**config.mk**
```make
export PLATFORM = ihp-sg13g2
export DESIGN_NAME = vga_timing_gen
export DESIGN_NICKNAME = d
export VERILOG_FILES = /design/src/rtl/vga_timing_gen.sv
export SDC_FILE = /design/constraint.sdc
export NUM_CORES = 1
export LEC_CHECK = 0
export BUFFER_PORTS_ARGS = -buffer_cell sg13g2_buf_2
export CORE_ASPECT_RATIO = 0.7
export CORE_UTILIZATION = 40
export CTS_CLUSTER_SIZE = 8
export DETAILED_ROUTE_END_ITERATION = 8
export GPL_ROUTABILITY_DRIVEN = 0
export GPL_TIMING_DRIVEN = 0
export PLACE_DENSITY_LB_ADDON = 0.3
export SLEW_MARGIN = 20
export SYNTH_ARGS = -nofsm -noshare
export SYNTH_HDL_FRONTEND = slang
export SYNTH_SLANG_ARGS = --single-unit
```
**constraint.sdc**
```tcl
create_clock -name clk -period 1.4 [get_ports clk]
set_input_delay 0.21 -clock clk [delete_from_list [all_inputs] [get_ports clk]]
set_output_delay 0.21 -clock clk [all_outputs]
set_load 0.03 [all_outputs]
```
**src/rtl/vga_timing_gen.sv**
```systemverilog
// vga_timing_gen: raster timing generator owning the column/row counters,
// sync/enable decode, start-of-frame and line-match pulses and a frame counter.
// All outputs are registered and decoded from next-state counter values, so
// syncs and enables always describe the (column,row) presented in that cycle.
module vga_timing_gen #(
    parameter int unsigned H_ACTIVE  = 640,
    parameter int unsigned H_FP      = 16,
    parameter int unsigned H_SYNC    = 96,
    parameter int unsigned H_BP      = 48,
    parameter int unsigned V_ACTIVE  = 480,
    parameter int unsigned V_FP      = 10,
    parameter int unsigned V_SYNC    = 2,
    parameter int unsigned V_BP      = 33,
    parameter bit          HSYNC_POL = 1'b0,
    parameter bit          VSYNC_POL = 1'b0,
    parameter int unsigned CNT_W     = 11,
    parameter int unsigned FRAME_W   = 8
) (
    input  logic               clk,
    input  logic               rst,
    input  logic               pix_en,
    input  logic [CNT_W-1:0]   match_row,
    output logic [CNT_W-1:0]   column,
    output logic [CNT_W-1:0]   row,
    output logic               hsync,
    output logic               vsync,
    output logic               rgb_en,
    output logic               sof,
    output logic               line_match,
    output logic [FRAME_W-1:0] frame_cnt
);

    localparam int unsigned H_TOTAL  = H_ACTIVE + H_FP + H_SYNC + H_BP;
    localparam int unsigned V_TOTAL  = V_ACTIVE + V_FP + V_SYNC + V_BP;
    localparam int unsigned HS_START = H_ACTIVE + H_FP;
    localparam int unsigned HS_END   = HS_START + H_SYNC;
    localparam int unsigned VS_START = V_ACTIVE + V_FP;
    localparam int unsigned VS_END   = VS_START + V_SYNC;

    logic [CNT_W-1:0]   column_q, column_d;
    logic [CNT_W-1:0]   row_q, row_d;
    logic [FRAME_W-1:0] frame_q, frame_d;
    logic               hsync_q, hsync_d;
    logic               vsync_q, vsync_d;
    logic               rgb_en_q, rgb_en_d;
    logic               sof_q, sof_d;
    logic               line_match_q, line_match_d;

    // Next-state counters and decode of outputs from the next (column,row)
    always_comb begin
        column_d     = column_q;
        row_d        = row_q;
        frame_d      = frame_q;
        hsync_d      = hsync_q;
        vsync_d      = vsync_q;
        rgb_en_d     = rgb_en_q;
        sof_d        = 1'b0;
        line_match_d = 1'b0;
        if (pix_en) begin
            if (column_q == CNT_W'(H_TOTAL - 1)) begin
                column_d = '0;
                if (row_q == CNT_W'(V_TOTAL - 1)) begin
                    row_d   = '0;
                    frame_d = frame_q + FRAME_W'(1);
                    sof_d   = 1'b1;
                end else begin
                    row_d = row_q + CNT_W'(1);
                end
                line_match_d = (row_d == match_row);
            end else begin
                column_d = column_q + CNT_W'(1);
            end
            hsync_d  = ((column_d >= CNT_W'(HS_START)) && (column_d < CNT_W'(HS_END)))
                       ? HSYNC_POL : ~HSYNC_POL;
            vsync_d  = ((row_d >= CNT_W'(VS_START)) && (row_d < CNT_W'(VS_END)))
                       ? VSYNC_POL : ~VSYNC_POL;
            rgb_en_d = (column_d < CNT_W'(H_ACTIVE)) && (row_d < CNT_W'(V_ACTIVE));
        end
    end

    // State registers; reset lands on (0,0) without raising sof
    always_ff @(posedge clk) begin
        if (rst) begin
            column_q     <= '0;
            row_q        <= '0;
            frame_q      <= '0;
            hsync_q      <= ~HSYNC_POL;
            vsync_q      <= ~VSYNC_POL;
            rgb_en_q     <= 1'b1;
            sof_q        <= 1'b0;
            line_match_q <= 1'b0;
        end else begin
            column_q     <= column_d;
            row_q        <= row_d;
            frame_q      <= frame_d;
            hsync_q      <= hsync_d;
            vsync_q      <= vsync_d;
            rgb_en_q     <= rgb_en_d;
            sof_q        <= sof_d;
            line_match_q <= line_match_d;
        end
    end

    assign column     = column_q;
    assign row        = row_q;
    assign frame_cnt  = frame_q;
    assign hsync      = hsync_q;
    assign vsync      = vsync_q;
    assign rgb_en     = rgb_en_q;
    assign sof        = sof_q;
    assign line_match = line_match_q;

endmodule
```
* Word level (Yosys, flattened, before mapping) *
Cells that the tools add are included.

word-level totals
  input port bits = 14
  logic and storage cells = 37
  bits in registers = 35
  output and inout port bits = 35

operators by class
  equality and inequality tests = 3
  $add $sub $neg = 3
  muxes and demuxes = 10
  reduce and logical (&&, ||, !) cells = 5
  $lt $le $gt $ge = 6
  bitwise operators = 2

operator list
  kind                   number
  $mux 11                7
  $add 11x1->11 const B  2
  $eq 11x10->1 const B   2
  $lt 11x10->1 const B   2
  $lt 11x9->1 const B    2
  $eq 11x11->1           1
  $ge 11x10->1 const B   1
  $ge 11x9->1 const B    1
  $add 8x1->8 const B    1
  $logic_and 1x1->1      3
  $mux 1                 3
  $reduce_and 3->1       1
  $reduce_or 3->1        1
  $not 1->1              2

* Depth between registers and ports, before layout *
Gate-level depths: netlist of run 1.

  word-level depth = 9
  depth in mapped cells = 8
  mapped depth without buffers = 6

* Worst setup path after synthesis of run 1 *
No wires, ideal clock.

  path kind = reg-to-reg
  from = register row_q[3] (netlist: row[3])
  to = register frame_q[5] (netlist: frame_cnt[5])
  clock period less this slack = 1410 ps
  path buffers = 2
  setup time = 124 ps
  setup slack = -10 ps
  arrival time = 1287 ps
  stages on the path, launching flop included = 9
  data required time = 1276 ps
  path through = dfrbpq_1 > buf_8 > nor2b_1 > nand4_1 > or4_1 > buf_4 > nor4_1 > xnor2_1 > nor2_1

on the way
  word-level cells in the longest chain between the ends = 2

RTL lines
  what                               line  source
  start: declaration                 41    logic [CNT_W-1:0] row_q, row_d;
  start signal: assignment           94    row_q <= row_d;
  $eq 11x10->1                       62    if (row_q == CNT_W'(V_TOTAL - 1)) begin
  $reduce_and 3->1 (no source line)  n/a
  end signal: assignment             95    frame_q <= frame_d;
  end: declaration                   42    logic [FRAME_W-1:0] frame_q, frame_d;

Every way passes these cells.
A chain may end at the register's enable or synchronous reset.

* Worst setup path after layout of run 1 *
  from = register row_q[3] (netlist: row[3])
  to = register frame_q[7] (netlist: frame_cnt[7])

Same word-level chain as after synthesis.

==> results by group, run 1 <==
Global routing
  – Grt total ovfl: 0
  – GRT Total Usage: 7.25%
  – Initial antenna violation count: 0
  – Number of global-route vias before repair: 2446
  – First-pass GRT wire length: 15500 µm
  – Largest net degree at the start of global routing: 9

Logic synthesis
  – Post-Synthesis Cells: 286
  – Avg Inst Size Synth: around 15 µm²
  – Synthesis Warnings: 1
  – Cell area after synthesis: 4260 µm²
  – Distinct cells, synth: 32
  – Register bit total from synthesis: 35
  – Sequential area share after synthesis: 40.2%

Drt
  – DRC viols: 0
  – Drt first pass iters: 4
  – Metal4 routed WL: 411 µm
  – Drt initial violations: 183
  – Final ANT Viol Nets: 0
  – WL final: 9820 µm
  – DRT Metal2 WL: about 5000 µm
  – Routed wire length per instance: 22.7 µm
  – Detail Route Metal3 WL: between 4000 and 5000 µm
  – DR vias: 2405
  – Routed vias/inst: around 5.6

Hold path
  – Hold Startpoint: rst
  – Hold Path Stages: 2
  – Hold endpoint: column[8]
  – Type of the tightest min-delay check: input port to register

Floorplan
  – Tap Cells: 0
  – Die width: 158 µm
  – Rows: 22
  – Die height: 121 µm
  – IO Count: between 40 and 50
  – Core box area: 10200 µm²
  – Initial core utilization: a little over two fifths
  – Die ar.: approximately 19000 µm²

Setup path
  – CP startpoint kind: register
  – Worst Path Arrival: between 1.5 and 2 ns
  – CP Class: register to register
  – Reg2reg setup slack: -0.03 ns
  – FF-to-FF End: frame_cnt[7]
  – Critical Path Sink Type: register
  – Worst EP required: around 1.5 ns
  – Reg2reg path depth: 9
  – Critical Path Fanout Max: 7
  – Critical path launch point: row[3]
  – Reg2reg start: row[3]

Clock network
  – H-tree depth: 3
  – Clock slew at reported path FFs: 0.04 ns
  – CTS Buffer Depth: 2
  – Number of CTS-inserted buffers: 9
  – Root Driver: buf_4
  – Hold_buf cts: 0
  – CTS tree: built
  – Clk Latency, worst-skew pair: between 0.2 and 0.25 ns
  – Num Clock Sinks: 35

STA
  – Final hold vios: 0
  – Minimum hold slack: 0.262 ns
  – Fmax: 0.698 GHz
  – RSZ-0062 raised after global routing: yes
  – Max-fanout violation count: 0
  – Setup TNS: -0.0925 ns
  – Endpoints failing setup: 4
  – Post-route setup slack: -0.0332 ns
  – Final period util: 102%
  – Least-Margin Pin Slew: 0.292 ns
  – Fin crit period: 1.43 ns
  – Clock skew: 0.00539 ns
  – Worst slew margin: 88.4%
  – Max-slew violation count: 0

Place
  – # port buffers: 47
  – DP HPWL: 6940 µm
  – Post-placement cell area: 5050 µm²

Status
  – Violations in the final reports: setup timing
  – Status: finished, violations left

Power and ir drop
  – NetSw: 327 µW
  – Max IR drop VDD: 4290 µV
  – Sw frac: 16.7%
  – PD cells: 340 nW/µm²
  – Internal power: approximately 1600 µW
  – Combinational share of power: around 5.1%
  – Part of the power in registers: 69.2%
  – Clock power frac: 25.7%
  – Leak pwr: 0.306 µW

Layout
  – Fin nets: 444
  – Share of cells above drive strength 1: 23.6%
  – Diode count: 0
  – Area Overhead vs Synth: 35.0%
  – Post-route cell area: 5750 µm²

Job
  – Max-cap violations: 0
==> cells by family (layout without fill, tap and decap cells) <==
logic type      Yosys count  after routing  synth area share, %
simple gates            142            142                 31.2
compound gates           41             41                 9.79
xor+xnor                 35             35                 11.9
flops                    35             35                 40.2
buf+inv                  31            144                 6.22
other cells               1             35                0.170
mux                       1              1                0.426
==> repair_timing <==
action                                  in CTS  in global routing
endpoints found under the setup margin      22                 18
pin swaps                                   16                 18
gates resized for setup                     45                 14
setup buffers                               17                 27
==> cells in the final DEF (no fill, tap or decap), drive strengths merged <==
cell type  instances
nand3b             4
mux2               1
and4               6
a21o               3
o21ai             16
xor2              12
and3               2
nand4             15
nor2              47
buf              127
a22oi              4
xnor2             23
dfrbpq            35
nor4              10
nand2b             2
nand2             12
nand3             16
or2                1
a221oi             5
or4                1
a21oi             13
or3                1
nor3              11
tiehi             35
inv               17
nor2b              6
and2               8
==> sequential cells by signal (all words and copies together) (netlist names) <==
signal / count
hsync: 1
vsync: 1
row: 11
column: 11
rgb_en: 1
frame_cnt: 8
sof: 1
line_match: 1
==> worst max path at each step <==
stage,to,slack (ns)
after CTS,line_match,-0.02
after global placement,line_match,-0.08
after detailed placement,frame_cnt[7],-0.39
final,frame_cnt[7],-0.03
after global routing,frame_cnt[7],-0.12
after floorplan,frame_cnt[4],0.005
==> metrics by stage <==
stage	setup WS, ns	util [%]	std cells	total power, µW
6_report	-0.0332	56.3	433	1960
5_1_grt	-0.125	56.3	433	2030
4_1_cts	-0.0181	54.4	413	1970
3_5_place_dp	-0.387	49.4	383	1460
3_3_place_gp	-0.0804	48.3	367	1460
2_1_floorplan	0.00481	-	320	1420
==> synthesized netlist by cell type <==
library cell	number	area, µm²
buf_4	3	43.5
nand2_1	12	87.1
nor4_2	3	65.3
or4_1	1	14.5
tiehi	1	7.26
o21ai_1	16	145
a221oi_1	5	72.6
nand2b_1	2	18.1
nor3_1	10	90.7
a21o_1	3	38.1
and4_1	6	87.1
nor2_1	47	341
nor4_1	7	76.2
and3_1	2	25.4
buf_1	10	72.6
nor2b_1	6	54.4
or3_1	1	12.7
nand4_1	15	163
nand3b_1	4	50.8
and2_1	8	72.6
xor2_1	12	174
buf_8	2	47.2
mux2_1	1	18.1
a21oi_1	13	118
or2_1	1	9.07
a22oi_1	4	43.4
xnor2_1	23	334
inv_1	12	65.3
buf_2	4	36.3
dfrbpq_1	35	1710
nand3_1	16	145
nor3_2	1	16.3
==> cell type report <==
class	instances	area, µm²
sequential	35	1730
multi-input combinational	219	2360
buffer	14	183
clock buffer	9	131
clock inverter	5	27.2
inverter	12	65.3
fill	590	4470
timing repair buffer	104	998
tie	35	254
==> routing by layer <==
layer	vias up	global-route usage (%)	share of wire, %
Metal3	71	11.8	45
Metal1	1285	-	-
Metal4	0	0.0969	4.2
Metal2	1049	17.8	51
Metal5	-	0	0
==> critical path, stage by stage, from the launching register on <==
cell and delay, ns:
dfrbpq_2 0.22, buf_16 0.08, nor2b_2 0.10, nand4_1 0.14
or4_1 0.24, buf_8 0.11, buf_16 0.07, nor4_2 0.17
xnor2_1 0.13, nor2_1 0.05
==> power groups by stage <==
stage	clock network (µW)	registers [µW]	logic, µW
final	504	1350	99.1
after detailed placement	0	1370	91.6
after floorplan	0	1380	48.2
after global routing	570	1350	111
after global placement	0	1370	86.4
after CTS	518	1350	97.3
(Power assumes the default switching activity.)
==> run 2, diff against run 1 <==
- SKIP_LAST_GASP: not set -> 1
==> results by group, run 2 (synthesis results as in run 1) <==
Status
  – Status: finished, violations left
  – Violations in the final reports: setup timing

STA
  – Fin crit period: 1.44 ns (+0.00274 ns)
  – Max-slew violation count: 0 (unchanged)
  – Max-fanout violation count: 0 (unchanged)
  – Worst slew margin: 88.4% (about the same)
  – Post-route setup slack: -0.0359 ns (-0.00274 ns)
  – Final period util: 103% (+0.20 points)
  – Fmax: 0.696 GHz (-0.19%)
  – Clock skew: 0.00505 ns (-0.000336 ns)
  – Least-Margin Pin Slew: 0.290 ns (-0.00214 ns)
  – Final hold vios: 0 (unchanged)
  – Minimum hold slack: 0.264 ns (+0.00238 ns)
  – RSZ-0062 raised after global routing: yes
  – Endpoints failing setup: 3 (-1)

Clock network
  – CTS Buffer Depth: 2 (unchanged)
  – Clock slew at reported path FFs: 0.04 ns (about the same)
  – Hold_buf cts: 0 (unchanged)
  – H-tree depth: 3 (unchanged)
  – Root Driver: buf_4
  – Number of CTS-inserted buffers: 9 (unchanged)
  – CTS tree: built
  – Num Clock Sinks: 35 (unchanged)
  – Clk Latency, worst-skew pair: 0.23 ns (about the same)

Global routing
  – First-pass GRT wire length: 15500 µm (unchanged)
  – GRT Total Usage: 7.25% (unchanged)
  – Number of global-route vias before repair: 2446 (unchanged)
  – Grt total ovfl: 0 (unchanged)
  – Largest net degree at the start of global routing: 9 (unchanged)
  – Initial antenna violation count: 0 (unchanged)

Floorplan
  – IO Count: 49 (unchanged)
  – Die height: 121 µm (unchanged)
  – Initial core utilization: 41.7% (unchanged)
  – Tap Cells: 0 (unchanged)
  – Rows: 22 (unchanged)
  – Die ar.: 19200 µm² (unchanged)
  – Die width: 158 µm (unchanged)
  – Core box area: 10200 µm² (unchanged)

Setup path
  – CP startpoint kind: register
  – CP Class: register to register
  – Critical Path End: frame_cnt[7]
  – FF-to-FF End: frame_cnt[7]
  – Critical path launch point: row[3]
  – Reg2reg path depth: 9 (unchanged)
  – Critical Path Fanout Max: 7 (unchanged)
  – Reg2reg start: row[3]
  – Reg2reg setup slack: -0.04 ns (about the same)
  – Critical Path Sink Type: register
  – Worst Path Arrival: 1.55 ns (about the same)
  – Worst EP required: 1.51 ns (about the same)

Drt
  – DRT Metal2 WL: 5090 µm (+2.3%)
  – Detail Route Metal3 WL: 4440 µm (about the same)
  – Final ANT Viol Nets: 0 (unchanged)
  – Drt first pass iters: 4 (unchanged)
  – WL final: 9810 µm (-0.16%)
  – DR vias: 2403 (-0.083%)
  – Metal4 routed WL: 278 µm (-32%)
  – DRC viols: 0 (unchanged)
  – Drt initial violations: 173 (-5.5%)
  – Routed vias/inst: 5.55 (about the same)
  – Routed wire length per instance: 22.6 µm (-0.16%)

Layout
  – Area Overhead vs Synth: 34.7%
  – Most common cell after layout, fill and taps aside: buf_1
  – Post-route cell area: 5740 µm² (-0.22%)
  – Most frequent cells in the layout: buf_1 (53), buf_2 (50), nor2_1 (44), tiehi (35), dfrbpq_1 (25)
  – Diode count: 0 (unchanged)
  – Share of cells above drive strength 1: 23.3% (-0.23 points)
  – FILL cells: 588 (-0.34%)
  – Non-Filler Instances: 433 (unchanged)
  – Final core utilization: 56.1% (-0.12 points)
  – Fin nets: 444 (unchanged)

Power and ir drop
  – Leak pwr: 0.307 µW (+0.36%)
  – PD cells: 341 nW/µm² (+0.27%)
  – Max IR drop VDD: 4250 µV (-0.96%)

Hold path
  – Type of the tightest min-delay check: input port to register

Job
  – Max-cap violations: 0 (unchanged)

Place
  – Worst slack at placement: -0.387 ns (unchanged)
  – Placed cells: 383 (unchanged)
  – DP HPWL: 6940 µm (unchanged)
  – Post-placement cell area: 5050 µm² (unchanged)
  – # port buffers: 47 (unchanged)
## run 2: critical path: stages, from the launching register on
cell and delay [ns]:
dfrbpq_2 0.22, buf_16 0.08, nor2b_2 0.10, nand4_1 0.15, or4_1 0.24, buf_8 0.11, buf_16 0.07, nor4_2 0.17
xnor2_1 0.13, nor2_1 0.05
## run 2: how the worst min path moves through the flow
stage	from	to	slack, ns	depth (start not counted)
after global routing	match_row[9]	line_match	0.28	4
after floorplan	frame_cnt[7]	frame_cnt[7]	0.39	2
after CTS	rst	column[8]	0.26	2
final	rst	column[8]	0.26	2
after global placement	frame_cnt[7]	frame_cnt[7]	0.31	2
after detailed placement	column[5]	column[5]	0.31	2
## run 2: metrics by stage
| stage | power (µW) | setup TNS (ns) |
|---|---|---|
| floorplan | 1420 | 0 |
| global placement | 1460 | -0.532 |
| detailed placement | 1460 | -4.52 |
| CTS | 1970 | -0.0388 |
| global route | 2030 | -0.845 |
| finish | 1960 | -0.102 |
## run 2: repair_timing
| item | in CTS | in global routing |
|---|---|---|
| endpoints found under the setup margin | 22 | 18 |
| pin swaps | 16 | 18 |
| cloned | 0 | 0 |
| setup buffers | 17 | 27 |
| gates resized for setup | 45 | 12 |
## run 2: layout make-up
type | count | area (µm²) | area share, %
clock buffers | 9 | 131 | 2.28
tie cells | 35 | 254 | 4.43
plain buffers | 14 | 174 | 3.04
inverters | 12 | 65.3 | 1.14
repair buffers | 104 | 998 | 17.4
clock inverters | 5 | 27.2 | 0.474
multi-input cells | 219 | 2360 | 41.1
flip-flops and latches | 35 | 1730 | 30.2
## run 2: report_power, final
part / switching [µW] / internal [µW]
clock network: 258 / 246
logic: 64.3 / 34.9
registers: 4.74 / 1350
## run 2: routing by layer
layer	part of all wire (%)	global-route usage (%)
Metal5	0	0
Metal4	2.8	0.0969
Metal3	45	11.8
Metal2	52	17.8
==> run 3, diff against run 2 <==
- CAP_MARGIN: not set -> 30
- PLACE_DENSITY_LB_ADDON: 0.3 -> not set
- clock period: 1.4 -> 1.3 ns (I/O delays scaled with it)
==> results by group, run 3 (synthesis results as in run 1) <==
Global routing
  – First-pass GRT wire length: 15600 µm (+0.61%)
  – Number of global-route vias before repair: 2466 (+0.82%)
  – Initial antenna violation count: 0 (unchanged)
  – GRT Total Usage: 7.20% (-0.053 points)
  – Largest net degree at the start of global routing: 9 (unchanged)
  – Grt total ovfl: 0 (unchanged)

STA
  – Fin crit period: 1.40 ns (-0.0384 ns)
  – Post-route setup slack: -0.0975 ns (-0.0616 ns)
  – Max-slew violation count: 0 (unchanged)
  – Final hold vios: 0 (unchanged)
  – Least-Margin Pin Slew: 0.352 ns (+0.0620 ns)
  – RSZ-0062 raised after global routing: yes
  – Endpoints failing setup: 11 (+8)
  – Fmax: 0.716 GHz (+2.8%)
  – Max-fanout violation count: 0 (unchanged)
  – Final period util: 107% (+4.9 points)
  – Clock skew: 0.00613 ns (+0.00108 ns)
  – Worst slew margin: 86.0% (-2.5 points)

Floorplan
  – Tap Cells: 0 (unchanged)
  – Rows: 22 (unchanged)
  – Core box area: 10200 µm² (unchanged)
  – Die ar.: 19200 µm² (unchanged)
  – Die width: 158 µm (unchanged)
  – Initial core utilization: 41.7% (unchanged)
  – IO Count: 49 (unchanged)
  – Die height: 121 µm (unchanged)

Place
  – # port buffers: 47 (unchanged)
  – DP HPWL: 7180 µm (+3.4%)

Clock network
  – Clock slew at reported path FFs: 0.04 ns (about the same)
  – Root Driver: buf_4
  – Num Clock Sinks: 35 (unchanged)
  – Number of CTS-inserted buffers: 9 (unchanged)
  – Clk Latency, worst-skew pair: 0.23 ns (about the same)
  – Hold_buf cts: 0 (unchanged)
  – CTS tree: built
  – H-tree depth: 3 (unchanged)
  – CTS Buffer Depth: 2 (unchanged)

Status
  – Status: finished, violations left
  – Violations in the final reports: setup timing

Drt
  – WL final: 10300 µm (+4.6%)
  – Drt initial violations: 161 (-6.9%)
  – Routed vias/inst: 5.63 (+1.4%)
  – Routed wire length per instance: 22.9 µm (+1.1%)
  – DRC viols: 0 (unchanged)
  – DR vias: 2520 (+4.9%)
  – Drt first pass iters: 5 (+1)
  – Final ANT Viol Nets: 0 (unchanged)

Layout
  – Share of cells above drive strength 1: 27.9% (+4.6 points)
  – Diode count: 0 (unchanged)
  – Area Overhead vs Synth: 40.8%
  – Most common cell after layout, fill and taps aside: buf_1
  – Most frequent cells in the layout: buf_1 (58), buf_2 (55), nor2_1 (43), tiehi (35), xnor2_1 (23)
  – Fin nets: 457 (+2.9%)
  – Final core utilization: 58.7% (+2.6 points)
  – FILL cells: 565 (-3.9%)

Job
  – Max-cap violations: 0 (unchanged)

Setup path
  – Critical Path Fanout Max: 6 (-1)
  – Worst EP required: 1.38 ns (-0.13 ns)
  – Critical Path Sink Type: register
  – CP startpoint kind: register
  – Critical path launch point: row[3]
  – Worst Path Arrival: 1.48 ns (-0.07 ns)
  – Reg2reg start: row[3]
  – CP Class: register to register

Power and ir drop
  – PD cells: 354 nW/µm² (+3.8%)
  – Leak pwr: 0.298 µW (-3.0%)
  – Max IR drop VDD: 4320 µV (+1.7%)
  – Total Power: 2130 µW (+8.6%)

Hold path
  – Type of the tightest min-delay check: input port to register
  – Hold Startpoint: rst
==> run 3: changes by cell type in the layout (fill, tap and decap cells not counted), moves of 2 or more <==
cell	previous run	this run
nor3_1	10	8
and3_2	0	2
nor3_2	1	3
buf_8	6	13
buf_1	53	58
dfrbpq_1	25	19
dfrbpq_2	10	16
buf_4	16	14
buf_2	50	55
and3_1	2	0
==> run 3: final timing paths <==
kind | to | slack [ns] | cells past startpoint
max reg2reg | line_match | -0.1 | 8
max | line_match | -0.1 | 8
min | column[8] | 0.25 | 2
min reg2reg | frame_cnt[7] | 0.32 | 2
==> run 3: what timing repair did <==
| item | CTS | global route |
|---|---|---|
| pin swaps | 23 | 20 |
| setup endpoints to repair | 23 | 26 |
| resized for setup | 42 | 28 |
| setup buffers | 26 | 26 |
| hold endpoints to repair | 0 | 0 |
==> run 3: worst max-delay path, cell delays in order (launching register included) <==
cell and delay [ns]:
dfrbpq_2 0.22, buf_16 0.08, nor2b_2 0.11, nand4_1 0.14
or4_1 0.22, buf_8 0.10, mux2_1 0.13, nand4_1 0.12
a221oi_1 0.12
==> run 3: where the power goes <==
part | internal (µW) | total [µW] | switching, µW
Sequential | 1450 | 1460 | 4.38
Clock | 282 | 556 | 274
Combinational | 40.1 | 112 | 71.6
==> run 3: area by class of cell <==
type	instances	area, µm²	share of cell area (%)
clock inverter	5	27.2	0.454
inverter	12	65.3	1.09
clock buffer	11	145	2.42
buffer	16	216	3.60
multi-input combinational	219	2390	39.8
sequential	35	1740	29.1
tie	35	254	4.23
timing repair buffer	115	1160	19.3
==> run 3: metrics by stage <==
| stage | hold WS, ns | TNS, ns | cells | instance area [µm²] | setup WS [ns] |
|---|---|---|---|---|---|
| after floorplan | 0.347 | -0.134 | 320 | 4560 | -0.0328 |
| after global placement | 0.312 | -1.52 | 367 | 4990 | -0.151 |
| after detailed placement | 0.301 | -6.12 | 383 | 5110 | -0.456 |
| after CTS | 0.240 | -0.823 | 423 | 5690 | -0.127 |
| after global routing | 0.267 | -2.34 | 448 | 6000 | -0.196 |
| final | 0.247 | -0.599 | 448 | 6000 | -0.0975 |
==> run 3: layer usage <==
| layer | routed length (µm) | track usage (%) | vias to the layer above |
|---|---|---|---|
| Metal1 | - | - | 1312 |
| Metal2 | 5340 | 17.9 | 1114 |
| Metal3 | 4520 | 11.6 | 92 |
| Metal4 | 397 | 0.0485 | 2 |
| Metal5 | 4 | 0 | - |
